## src/rtl/param_updown_counter.sv

```systemverilog
// param_updown_counter: debounced push-button up/down modulo counter with load and terminal-count pulse; define SATURATE_EN to saturate instead of wrap
module param_updown_counter #(
  parameter int WIDTH     = 4,
  parameter int MOD       = 16,
  parameter int RESET_VAL = 15,
  parameter int DB_CYCLES = 4
) (
  input  logic             clk,
  input  logic             reset,
  input  logic             btn,
  input  logic             up,
  input  logic             load,
  input  logic [WIDTH-1:0] load_val,
  output logic [WIDTH-1:0] count,
  output logic             tc,
  output logic             pressed
);
  localparam int DBW = DB_CYCLES > 1 ? $clog2(DB_CYCLES) : 1;
  localparam logic [DBW-1:0]   DB_LAST = DBW'(DB_CYCLES - 1);
  localparam logic [WIDTH:0]   MOD_W   = (WIDTH + 1)'(MOD);
  localparam logic [WIDTH-1:0] CMAX    = WIDTH'(MOD - 1);
  localparam logic [WIDTH-1:0] RV      = WIDTH'(RESET_VAL);
`ifdef SATURATE_EN
  localparam logic [WIDTH-1:0] WRAP_UP = CMAX;
  localparam logic [WIDTH-1:0] WRAP_DN = '0;
`else
  localparam logic [WIDTH-1:0] WRAP_UP = '0;
  localparam logic [WIDTH-1:0] WRAP_DN = CMAX;
`endif
  logic             s1_q, s1_d, s2_q, s2_d, prev_q, prev_d;
  logic             pressed_q, pressed_d, tc_q, tc_d, step, at_max, at_min;
  logic [DBW-1:0]   db_cnt_q, db_cnt_d;
  logic [WIDTH-1:0] count_q, count_d;
  assign step    = pressed_q & ~prev_q;
  assign at_max  = count_q == CMAX;
  assign at_min  = count_q == '0;
  assign count   = count_q;
  assign tc      = tc_q;
  assign pressed = pressed_q;
  always_comb begin
    s1_d      = btn;
    s2_d      = s1_q;
    prev_d    = pressed_q;
    pressed_d = pressed_q;
    db_cnt_d  = '0;
    if (s2_q != pressed_q) begin
      if (db_cnt_q == DB_LAST) pressed_d = s2_q;
      else db_cnt_d = db_cnt_q + DBW'(1);
    end
  end
  always_comb begin
    count_d = count_q;
    tc_d    = 1'b0;
    if (load) count_d = ({1'b0, load_val} >= MOD_W) ? CMAX : load_val;
    else if (step && up) begin
      tc_d    = at_max;
      count_d = at_max ? WRAP_UP : count_q + WIDTH'(1);
    end else if (step) begin
      tc_d    = at_min;
      count_d = at_min ? WRAP_DN : count_q - WIDTH'(1);
    end
  end
  always_ff @(posedge clk) begin
    if (reset) begin
      s1_q      <= 1'b0;
      s2_q      <= 1'b0;
      prev_q    <= 1'b0;
      pressed_q <= 1'b0;
      db_cnt_q  <= '0;
      count_q   <= RV;
      tc_q      <= 1'b0;
    end else begin
      s1_q      <= s1_d;
      s2_q      <= s2_d;
      prev_q    <= prev_d;
      pressed_q <= pressed_d;
      db_cnt_q  <= db_cnt_d;
      count_q   <= count_d;
      tc_q      <= tc_d;
    end
  end
endmodule
```

## config.mk

```make
export PLATFORM = ihp-sg13g2
export DESIGN_NAME = param_updown_counter
export DESIGN_NICKNAME = d
export VERILOG_FILES = /design/src/rtl/param_updown_counter.sv
export SDC_FILE = /design/constraint.sdc
export NUM_CORES = 1
export LEC_CHECK = 0
export ABC_CLOCK_PERIOD_IN_PS = 1000
export BUFFER_PORTS_ARGS = -buffer_cell sg13g2_buf_2
export CAP_MARGIN = 20
export CORE_AREA = 18 18 81 84
export DETAILED_ROUTE_END_ITERATION = 16
export DIE_AREA = 0 0 99 102
export PLACE_DENSITY = 0.44
export RECOVER_POWER = 50
export SLEW_MARGIN = 20
export SYNTH_ARGS = -nofsm -noshare
export SYNTH_HDL_FRONTEND = slang
export SYNTH_SLANG_ARGS = --single-unit
```

## constraint.sdc

```tcl
create_clock -name clk -period 1 [get_ports clk]
set_input_delay 0.25 -clock clk [delete_from_list [all_inputs] [get_ports clk]]
set_output_delay 0.25 -clock clk [all_outputs]
set_load 0.03 [all_outputs]
```

Word level (Yosys, flattened, before mapping)
Cells that the tools add are included.
Storage, ports and cells
  flip-flop bits (word level): 11
  bits of input ports: 9
  output and inout port bits: 6
  logic and storage cells: 29
Cells by class
  add/subtract/negate cells: 3
  equal/unequal tests: 3
  mux-type cells: 7
  bitwise gates (word level): 3
  reductions and logical operators: 6
Operator list (count)
  $mux W4: 5
  $add A4 B1 Y4 const B: 1
  $eq A4 B4 Y1 const B: 1
  $logic_not A4 Y1: 1
  $sub A4 B1 Y4 const B: 1
  $reduce_bool A3 Y1: 1
  $reduce_or A3 Y1: 1
  $add A2 B1 Y2 const B: 1
  $eq A2 B2 Y1 const B: 1
  $mux W1: 2
  $not A1 Y1: 2
  $reduce_and A2 Y1: 1
  $reduce_or A2 Y1: 1
  $and A1 B1 Y1: 1
  $logic_and A1 B1 Y1: 1
  $ne A1 B1 Y1: 1

Depth between registers and ports, before layout
Gate-level depths: netlist (run 1).
  depth in word-level cells: 5
  depth in mapped cells: 4
  mapped depth without buffers: 4

Least setup slack after synthesis (run 1)
Ideal clock, no wire load.
  path kind: register to register
  from: reg count_q[0] (netlist: count[0])
  to: reg count_q[3] (netlist: count[3])
  library setup time: 0.126 ns
  data arrival time: 0.788 ns
  data required time: 0.874 ns
  slack: 0.087 ns
  cell stages (with the launch flop): 5
  path buffers: 0
  period minus slack after synthesis: 0.913 ns
  cells stage by stage: dfrbpq_1 nand4_1 nor2b_1 mux2_1 nor3_2
On the way
  cells in the longest elaborated chain, start to end: 5
  elaborated cells between the ends (all ways): 9
  classes of those cells: add/sub (2); eq/ne (1); mux (5); reduce/logical (1)
Ends and longest elaborated chain
  from (decl): RTL line 33  | logic [WIDTH-1:0] count_q, count_d;
  from (signal assigned): RTL line 78  | count_q <= count_d;
  $sub A4 B1 Y4 or $logic_not A4 Y1 (tied branches): RTL line 60, 36
  $mux W4: RTL line 60  | count_d = at_min ? WRAP_DN : count_q - WIDTH'(1);
  $mux W4: RTL line 58  | end else if (step) begin
  $mux W4 *: RTL line 55  | else if (step && up) begin
  $mux W4 *: RTL line 54  | if (load) count_d = ({1'b0, load_val} >= MOD_W) ? CMAX : load_val;
Every way passes the cells marked *; elsewhere a longest branch is shown, timed or not. The select of a mux whose other input is x is not followed.
A chain may end at the register's enable or synchronous reset.

Worst setup path after layout (run 1)
Same ends and word-level chain as after synthesis.

==> out/results.txt, run 1 <==
non-filler instance count after layout: 92
die width: 99 µm
1st-iter DRT viols: 7
Reg power frac: 0.721
CTS resizes: 0
routed vias: 461
critical path capture point type: register
Clock Skews: 0.00488 ns
DP Worst Slack: 0.0739 ns
CTS Root Cell: buf_2
Setup WS post-layout: 0.101 ns
number of diodes: 0
DRT Pass-1 Iters: 4
worst endpoint required time: 1.04 ns
Via density: 5.01
Slew @ Worst Pin: 0.167 ns
final WL: 1670 µm
Initial Util: 0.273
syn avg cell area: 17.7 µm²
RSZ-0062 raised after global routing: no
most frequent cells in the layout: buf_2, dfrbpq_1, tiehi
insertion delay to the later sink of the worst-skew pair: 0.16 ns
dpl cells: 88
final hold slack: 0.229 ns
Hold Crit Class: primary input to register
largest net degree at the start of global routing: 8
TAP cells: 0
VDD IR max: 3.69 mV
final hold vios: 0
Port Buf Inserts: 14
CTS tree: done
Worst Setup SP: count[0]
# nets final: 102
layout cell share with drive strength beyond 1: 0.207
row count: 17
Final setup viols: 0
Reg2Reg Launch Point: count[0]
period utilization: 0.899
CTS H-tree lvls: 1
GRT Total Usage: 0.0236
Rel. slew slack: 0.933
status: complete, no violations
CTS Buf Count: 3
min cycle time layout: 0.899 ns
Yosys top cell area share: 0.492
Post-Syn Instances: 62
ANT nets after route: 0
leak pwr: 0.171 µW
Synth area leader: dfrbpq_1
FF+latch count, synth: 11
CTS Buffer Depth: 2
most area-consuming cells after synthesis: dfrbpq_1, nor3_1, nor4_1
Hold Buf Count CTS: 0
hpwl dp: 1350 µm
DRC Markers: 0
Max stage delay on crit path: 0.29 ns
first-pass GRT wire length: 2580 µm
Ys Warns: 1
setup_tns: 0 ns
remaining global-route overflow: 0
initial antenna violation count: 0
Max Slew Vio Count: 0
crit-path max FO: 7
Achievable Freq: 1.11 GHz
Worst Setup Start Kind: register
Crit-path slowest cell: dfrbpq_1
Crit Path Class: register to register
Clk network pwr share: 0.178
switching fraction of total power: 0.173
Sink Count: 11
cell area after synthesis: 1100 µm²
worst-path cell chain: nand4_1 -> nor2b_1 -> mux2_1 -> nor3_2
Pint: 697 µW
commonest non-fill, non-tap cell in the layout: buf_2
crit path DAT: 0.94 ns
Die Height: 102 µm
vias in the first global route: 471
die area: 10100 µm²
Switch Pwr: 146 µW
Core Region: 4010 µm²
worst reg2reg path depth: 4
PD cells: 641 nW/µm²
Reg clk slew, reported paths: 0.07 ns
worst hold path cell count: 2
max-cap check violation count: 0
Hold Crit Start: btn
DR WL Metal4: 0 µm
part of the power in combinational logic: 0.101
Post-CTS Setup Repair Bufs: 0
Area growth syn-to-layout: 20.0%
I/O pin total: 15
register area share after synthesis: 0.492
Metal3 wirelength from detailed routing: 786 µm
Synth cell types: 25
top layer in use: Metal3
max-fanout violation count: 0
post-route Metal2 wirelength: 885 µm
routed len/inst: 18.2 µm
GP Congestion: 0.455
-- power by group through the flow --
stage | Clock [µW] | Sequential, µW | Combinational (µW)
4_1_cts | 162 | 607 | 86.2
5_1_grt | 178 | 607 | 94.8
2_1_floorplan | 0 | 625 | 51.2
3_3_place_gp | 0 | 618 | 85.9
3_5_place_dp | 0 | 617 | 86.3
6_report | 150 | 607 | 85.1
-- registers in the layout (all words and copies together), names as in the netlist --
register / cells
prev_q: 1
count: 4
tc: 1
s1_q: 1
s2_q: 1
db_cnt_q: 2
pressed: 1
-- logic make-up (layout without fill, tap and decap cells) --
family	count (synthesis)	in the layout	synth area share
simple gates	32	32	0.308
flops	11	11	0.492
compound gates	6	6	0.0513
buf+inv	6	26	0.0563
xor+xnor	4	4	0.0530
mux	2	2	0.0331
other cells	1	11	0.00662
-- area by class of cell --
class	count	area, µm²
timing repair buffer	19	160
multi-input combinational	44	488
tie	11	79.8
fill	273	2690
sequential	11	539
clock buffer	3	27.2
clock inverter	1	5.44
inverter	3	16.3
-- routing by layer --
layer   global-route usage  vias to the layer above
Metal4                   0                        0
Metal1                   -                      276
Metal3              0.0465                        0
Metal2              0.0475                      185
Metal5                   0                        -
-- synthesized netlist by cell type --
| library cell | number |
|---|---|
| a21oi_1 | 4 |
| a22oi_1 | 1 |
| and2_1 | 1 |
| buf_1 | 1 |
| buf_4 | 1 |
| buf_8 | 1 |
| dfrbpq_1 | 11 |
| inv_1 | 3 |
| mux2_1 | 2 |
| nand2_1 | 2 |
| nand2b_1 | 2 |
| nand2b_2 | 1 |
| nand3_1 | 1 |
| nand3b_1 | 1 |
| nand4_1 | 1 |
| nor2_1 | 1 |
| nor2b_1 | 6 |
| nor3_1 | 8 |
| nor3_2 | 1 |
| nor4_1 | 5 |
| nor4_2 | 2 |
| o21ai_1 | 1 |
| tiehi | 1 |
| xnor2_1 | 3 |
| xor2_1 | 1 |
-- worst max-delay path: cells and delay by family (launching register included) --
family / cells / cell delay (ns)
and+or+nand+nor: 3 / 0.35
muxes: 1 / 0.14
DFF: 1 / 0.29
-- worst paths after layout --
path / endpoint / slack, ns
setup / recovery: count[3] / 0.10
hold / removal: s1_q / 0.23
setup reg to reg: count[3] / 0.10
hold reg to reg: s2_q / 0.27
-- stage by stage --
stage	total power, µW	utilization	area [µm²]
2_1_floorplan	677	-	1170
3_3_place_gp	703	0.321	1290
3_5_place_dp	704	0.321	1290
4_1_cts	855	0.329	1320
5_1_grt	880	0.328	1320
6_report	843	0.328	1320
(Power assumes the default switching activity.)
==> inputs of run 2 (changes only) <==
--- a/config.mk
+++ b/config.mk
@@ -13,6 +13,7 @@
 export DIE_AREA = 0 0 99 102
 export PLACE_DENSITY = 0.44
 export RECOVER_POWER = 50
+export SETUP_SLACK_MARGIN = 0.4
 export SLEW_MARGIN = 20
 export SYNTH_ARGS = -nofsm -noshare
 export SYNTH_HDL_FRONTEND = slang
==> out/results.txt, run 2 (synthesized netlist as in run 1, its figures left out) <==
status: complete, no violations
PD cells: 594 nW/µm²
Clk network pwr share: 0.181
Reg power frac: 0.697
Placed Area: 1300 µm²
Hold Buf Count CTS: 0
crit-path max FO: 5
dpl cells: 87
I/O pin total: 15
insertion delay to the later sink of the worst-skew pair: 0.17 ns
max-fanout violation count: 0
first-pass GRT wire length: 3230 µm
# nets final: 111
worst-path cell chain: buf_1 -> inv_1 -> nor4_1 -> mux2_1 -> nor3_2
Sink Count: 11
Reg clk slew, reported paths: 0.07 ns
total power: 873 µW
layout cell share with drive strength beyond 1: 0.277
CTS H-tree lvls: 1
Achievable Freq: 1.26 GHz
remaining global-route overflow: 0
FILL cells: 268
CTS Buffer Depth: 2
Final setup viols: 0
GRT Total Usage: 0.0304
routed vias: 504
commonest non-fill, non-tap cell in the layout: buf_1
min cycle time layout: 0.795 ns
CTS tree: done
row count: 17
hpwl dp: 1440 µm
most frequent cells in the layout: buf_1, buf_2, tiehi
Finished Core Util: 0.367
vias in the first global route: 528
switching fraction of total power: 0.185
Core Region: 4010 µm²
final hold vios: 0
max reg flops: 4
Via density: 4.99
setup_tns: 0 ns
TAP cells: 0
period utilization: 0.795
CTS Root Cell: buf_2
DRC Markers: 0
Hold Crit Class: primary input to register
critical path capture point type: register
routed len/inst: 20.1 µm
Port Buf Inserts: 14
number of diodes: 0
RSZ-0062 raised after global routing: yes
Initial Util: 0.273
DRT Pass-1 Iters: 4
crit path DAT: 0.86 ns
ANT nets after route: 0
Rel. slew slack: 0.921
Pint: 711 µW
Max stage delay on crit path: 0.23 ns
worst endpoint required time: 1.06 ns
Area growth syn-to-layout: 34.1%
GP Congestion: 0.456
Crit-path slowest cell: dfrbpq_2
FF/Latch Area: 546 µm²
1st-iter DRT viols: 13
final WL: 2040 µm
Worst Setup Start Kind: register
non-filler instance count after layout: 101
area of the multi-input gates: 512 µm²
die area: 10100 µm²
leak pwr: 0.164 µW
Clock Skews: 0.0132 ns
largest net degree at the start of global routing: 9
Slew @ Worst Pin: 0.197 ns
Max Slew Vio Count: 0
Switch Pwr: 162 µW
die width: 99 µm
initial antenna violation count: 0
CTS Buf Count: 3
max-cap check violation count: 0
part of the power in combinational logic: 0.122
Die Height: 102 µm
Crit Path Class: register to register
VDD IR max: 3.33 mV
Final Cell Area: 1470 µm²
run 2: cell types whose count changed in the layout (fill, tap and decap cells not counted), sizes merged:
cell,delta
buf,+9
run 2: critical path: cells and delay by family (launching register included):
family / cells / cell delay [ns]
buf+inv: 2 / 0.13
mux: 1 / 0.14
simple gates: 2 / 0.18
flops: 1 / 0.23
run 2: cell type report:
cell class | instances | share of cell area
Sequential cell | 11 | 0.372
Multi-Input combinational cell | 44 | 0.348
Tie cell | 11 | 0.0543
Clock buffer | 3 | 0.0185
Timing Repair Buffer | 28 | 0.193
Clock inverter | 1 | 0.00370
Inverter | 3 | 0.0111
run 2: worst paths after layout:
check | start | end | slack [ns] | depth (start not counted)
max | count[2] | count[2] | 0.20 | 5
min | btn | s1_q | 0.23 | 2
max reg2reg | count[2] | count[2] | 0.20 | 5
min reg2reg | s1_q | s2_q | 0.26 | 1
run 2: stage by stage:
step / setup WS, ns / hold WS [ns]
2_1_floorplan: 0.194 / 0.245
3_3_place_gp: 0.0770 / 0.249
3_5_place_dp: 0.0824 / 0.248
4_1_cts: 0.195 / 0.224
5_1_grt: 0.135 / 0.216
6_report: 0.205 / 0.234
run 2: per-layer routing:
layer / global-route usage / routed length [µm] / vias up
Metal3: 0.0505 / 876 / 2
Metal1: - / - / 293
Metal2: 0.0729 / 1150 / 209
Metal4: 0 / 9 / 0
Metal5: 0 / 0 / -
run 2: power groups by stage:
stage | logic [µW] | clock network (µW) | registers, µW
final | 106 | 158 | 609
after global routing | 117 | 182 | 609
after CTS | 103 | 167 | 610
after detailed placement | 88.1 | 0 | 621
after global placement | 88.0 | 0 | 621
after floorplan | 61.4 | 0 | 629
run 2: repair_timing:
action	CTS	global route
pin swaps	4	1
resized for setup	10	3
setup buffers	8	2
endpoints found under the setup margin	12	14
==> inputs of run 3 (changes only) <==
--- a/config.mk
+++ b/config.mk
@@ -5,7 +5,7 @@
 export SDC_FILE = /design/constraint.sdc
 export NUM_CORES = 1
 export LEC_CHECK = 0
-export ABC_CLOCK_PERIOD_IN_PS = 1000
+export ABC_CLOCK_PERIOD_IN_PS = 800
 export BUFFER_PORTS_ARGS = -buffer_cell sg13g2_buf_2
 export CAP_MARGIN = 20
 export CORE_AREA = 18 18 81 84
==> constraint.sdc (replaced) <==
create_clock -name clk -period 0.8 [get_ports clk]
set_input_delay 0.2 -clock clk [delete_from_list [all_inputs] [get_ports clk]]
set_output_delay 0.2 -clock clk [all_outputs]
set_load 0.03 [all_outputs]
==> out/results.txt, run 3 (synthesized netlist as in run 1, its figures left out) <==
Hold Crit Start: btn
Hold Crit Class: primary input to register
CTS tree: done
FILL cells: 256
Rel. slew slack: 0.932
worst endpoint required time: 0.86 ns
status: finished with violations
I/O pin total: 15
area of the multi-input gates: 539 µm²
min cycle time layout: 0.809 ns
Reg2Reg Launch Point: count[2]
critical path capture point type: register
Sink Count: 11
max-cap check violation count: 0
Clock Skews: 0.00427 ns
CTS H-tree lvls: 1
Slew @ Worst Pin: 0.170 ns
# nets final: 121
RSZ-0062 raised after global routing: yes
routed vias: 537
1st-iter DRT viols: 27
crit path DAT: 0.87 ns
row count: 17
leak pwr: 0.151 µW
CTS Buf Count: 3
Max Slew Vio Count: 0
Worst Setup Start Kind: register
DP Worst Slack: -0.117 ns
most frequent cells in the layout: buf_1, buf_2, tiehi
die width: 99 µm
Max stage delay on crit path: 0.22 ns
dpl cells: 93
layout cell share with drive strength beyond 1: 0.369
total power: 1160 µW
CTS Root Cell: buf_2
DRT Pass-1 Iters: 4
routing usage on Metal4: 0
Hold Buf Count CTS: 0
largest net degree at the start of global routing: 9
PD cells: 651 nW/µm²
Most Crowded Layer GR: Metal2
Final setup viols: 2
Setup WS post-layout: -0.00892 ns
DRC Markers: 0
period utilization: 1.01
setup_tns: -0.00945 ns
CP Buf/Inv Count: 3
vias in the first global route: 554
Crit Path Class: register to register
failing checks: negative setup slack
Top delay family on crit path: buffers and inverters
Area growth syn-to-layout: 62.7%
Reg clk slew, reported paths: 0.07 ns
first-pass GRT wire length: 3460 µm
Die Height: 102 µm
max-fanout violation count: 0
crit-path max FO: 4
Metal2 Use GR: 0.0809
insertion delay to the later sink of the worst-skew pair: 0.17 ns
Placed Area: 1370 µm²
Metal3 usage: 0.0502
Crit-path slowest cell: dfrbpq_2
FF/Latch Area: 548 µm²
Worst Setup SP: count[2]
worst-path cell chain: buf_1 -> buf_1 -> buf_1 -> nor3_1 -> mux2_1 -> nor3_2
Initial Util: 0.273
most used cell, CP: buf_1
ANT nets after route: 0
die area: 10100 µm²
non-filler instance count after layout: 111
routed len/inst: 19.1 µm
number of diodes: 0
Port Buf Inserts: 14
Core Region: 4010 µm²
Via density: 4.84
GRT Total Usage: 0.0320
initial antenna violation count: 0
CTS Buffer Depth: 2
Achievable Freq: 1.24 GHz
final WL: 2120 µm
VDD IR max: 4.67 mV
final hold vios: 0
commonest non-fill, non-tap cell in the layout: buf_1
GP Congestion: 0.451
remaining global-route overflow: 0
TAP cells: 0
max reg flops: 4
Final Cell Area: 1780 µm²
hpwl dp: 1530 µm
==> run 3: cell count changes in the layout (fill, tap and decap cells not counted), moves of 2 or more <==
cell,previous run,this run
nor3_1,7,5
buf_8,3,10
nor3_2,2,4
buf_1,14,17
buf_16,0,3
buf_4,2,0
==> run 3: power breakdown <==
part,switching (µW),total [µW],internal [µW]
Sequential,14.0,762,748
Clock,123,202,79.0
Combinational,82.5,198,115
==> run 3: layout make-up <==
class | instances | area share
inverters | 3 | 0.00916
flip-flops and latches | 11 | 0.307
clock inverters | 1 | 0.00305
multi-input cells | 44 | 0.302
tie cells | 11 | 0.0448
clock buffers | 3 | 0.0153
repair buffers | 38 | 0.318
==> run 3: worst paths after layout <==
check,slack [ns],to,cells past startpoint
worst max-delay path,-0.009,count[2],6
worst min-delay path,0.18,s1_q,2
worst max register to register,-0.009,count[2],6
worst min register to register,0.28,s2_q,1
==> run 3: timing repair <==
item	CTS	global route
pin swaps	8	3
gates resized for setup	32	4
setup endpoints to repair	17	17
setup buffers	8	6
==> run 3: per-stage QoR <==
step	util	hold WS [ns]
2_1_floorplan	-	0.245
3_3_place_gp	0.341	0.262
3_5_place_dp	0.341	0.260
4_1_cts	0.435	0.168
5_1_grt	0.445	0.159
6_report	0.445	0.178
==> run 3: metal layers <==
metal / part of all wire / routed length (µm)
Metal5: 0 / 0
Metal4: 0 / 0
Metal3: 0.43 / 901
Metal2: 0.57 / 1220
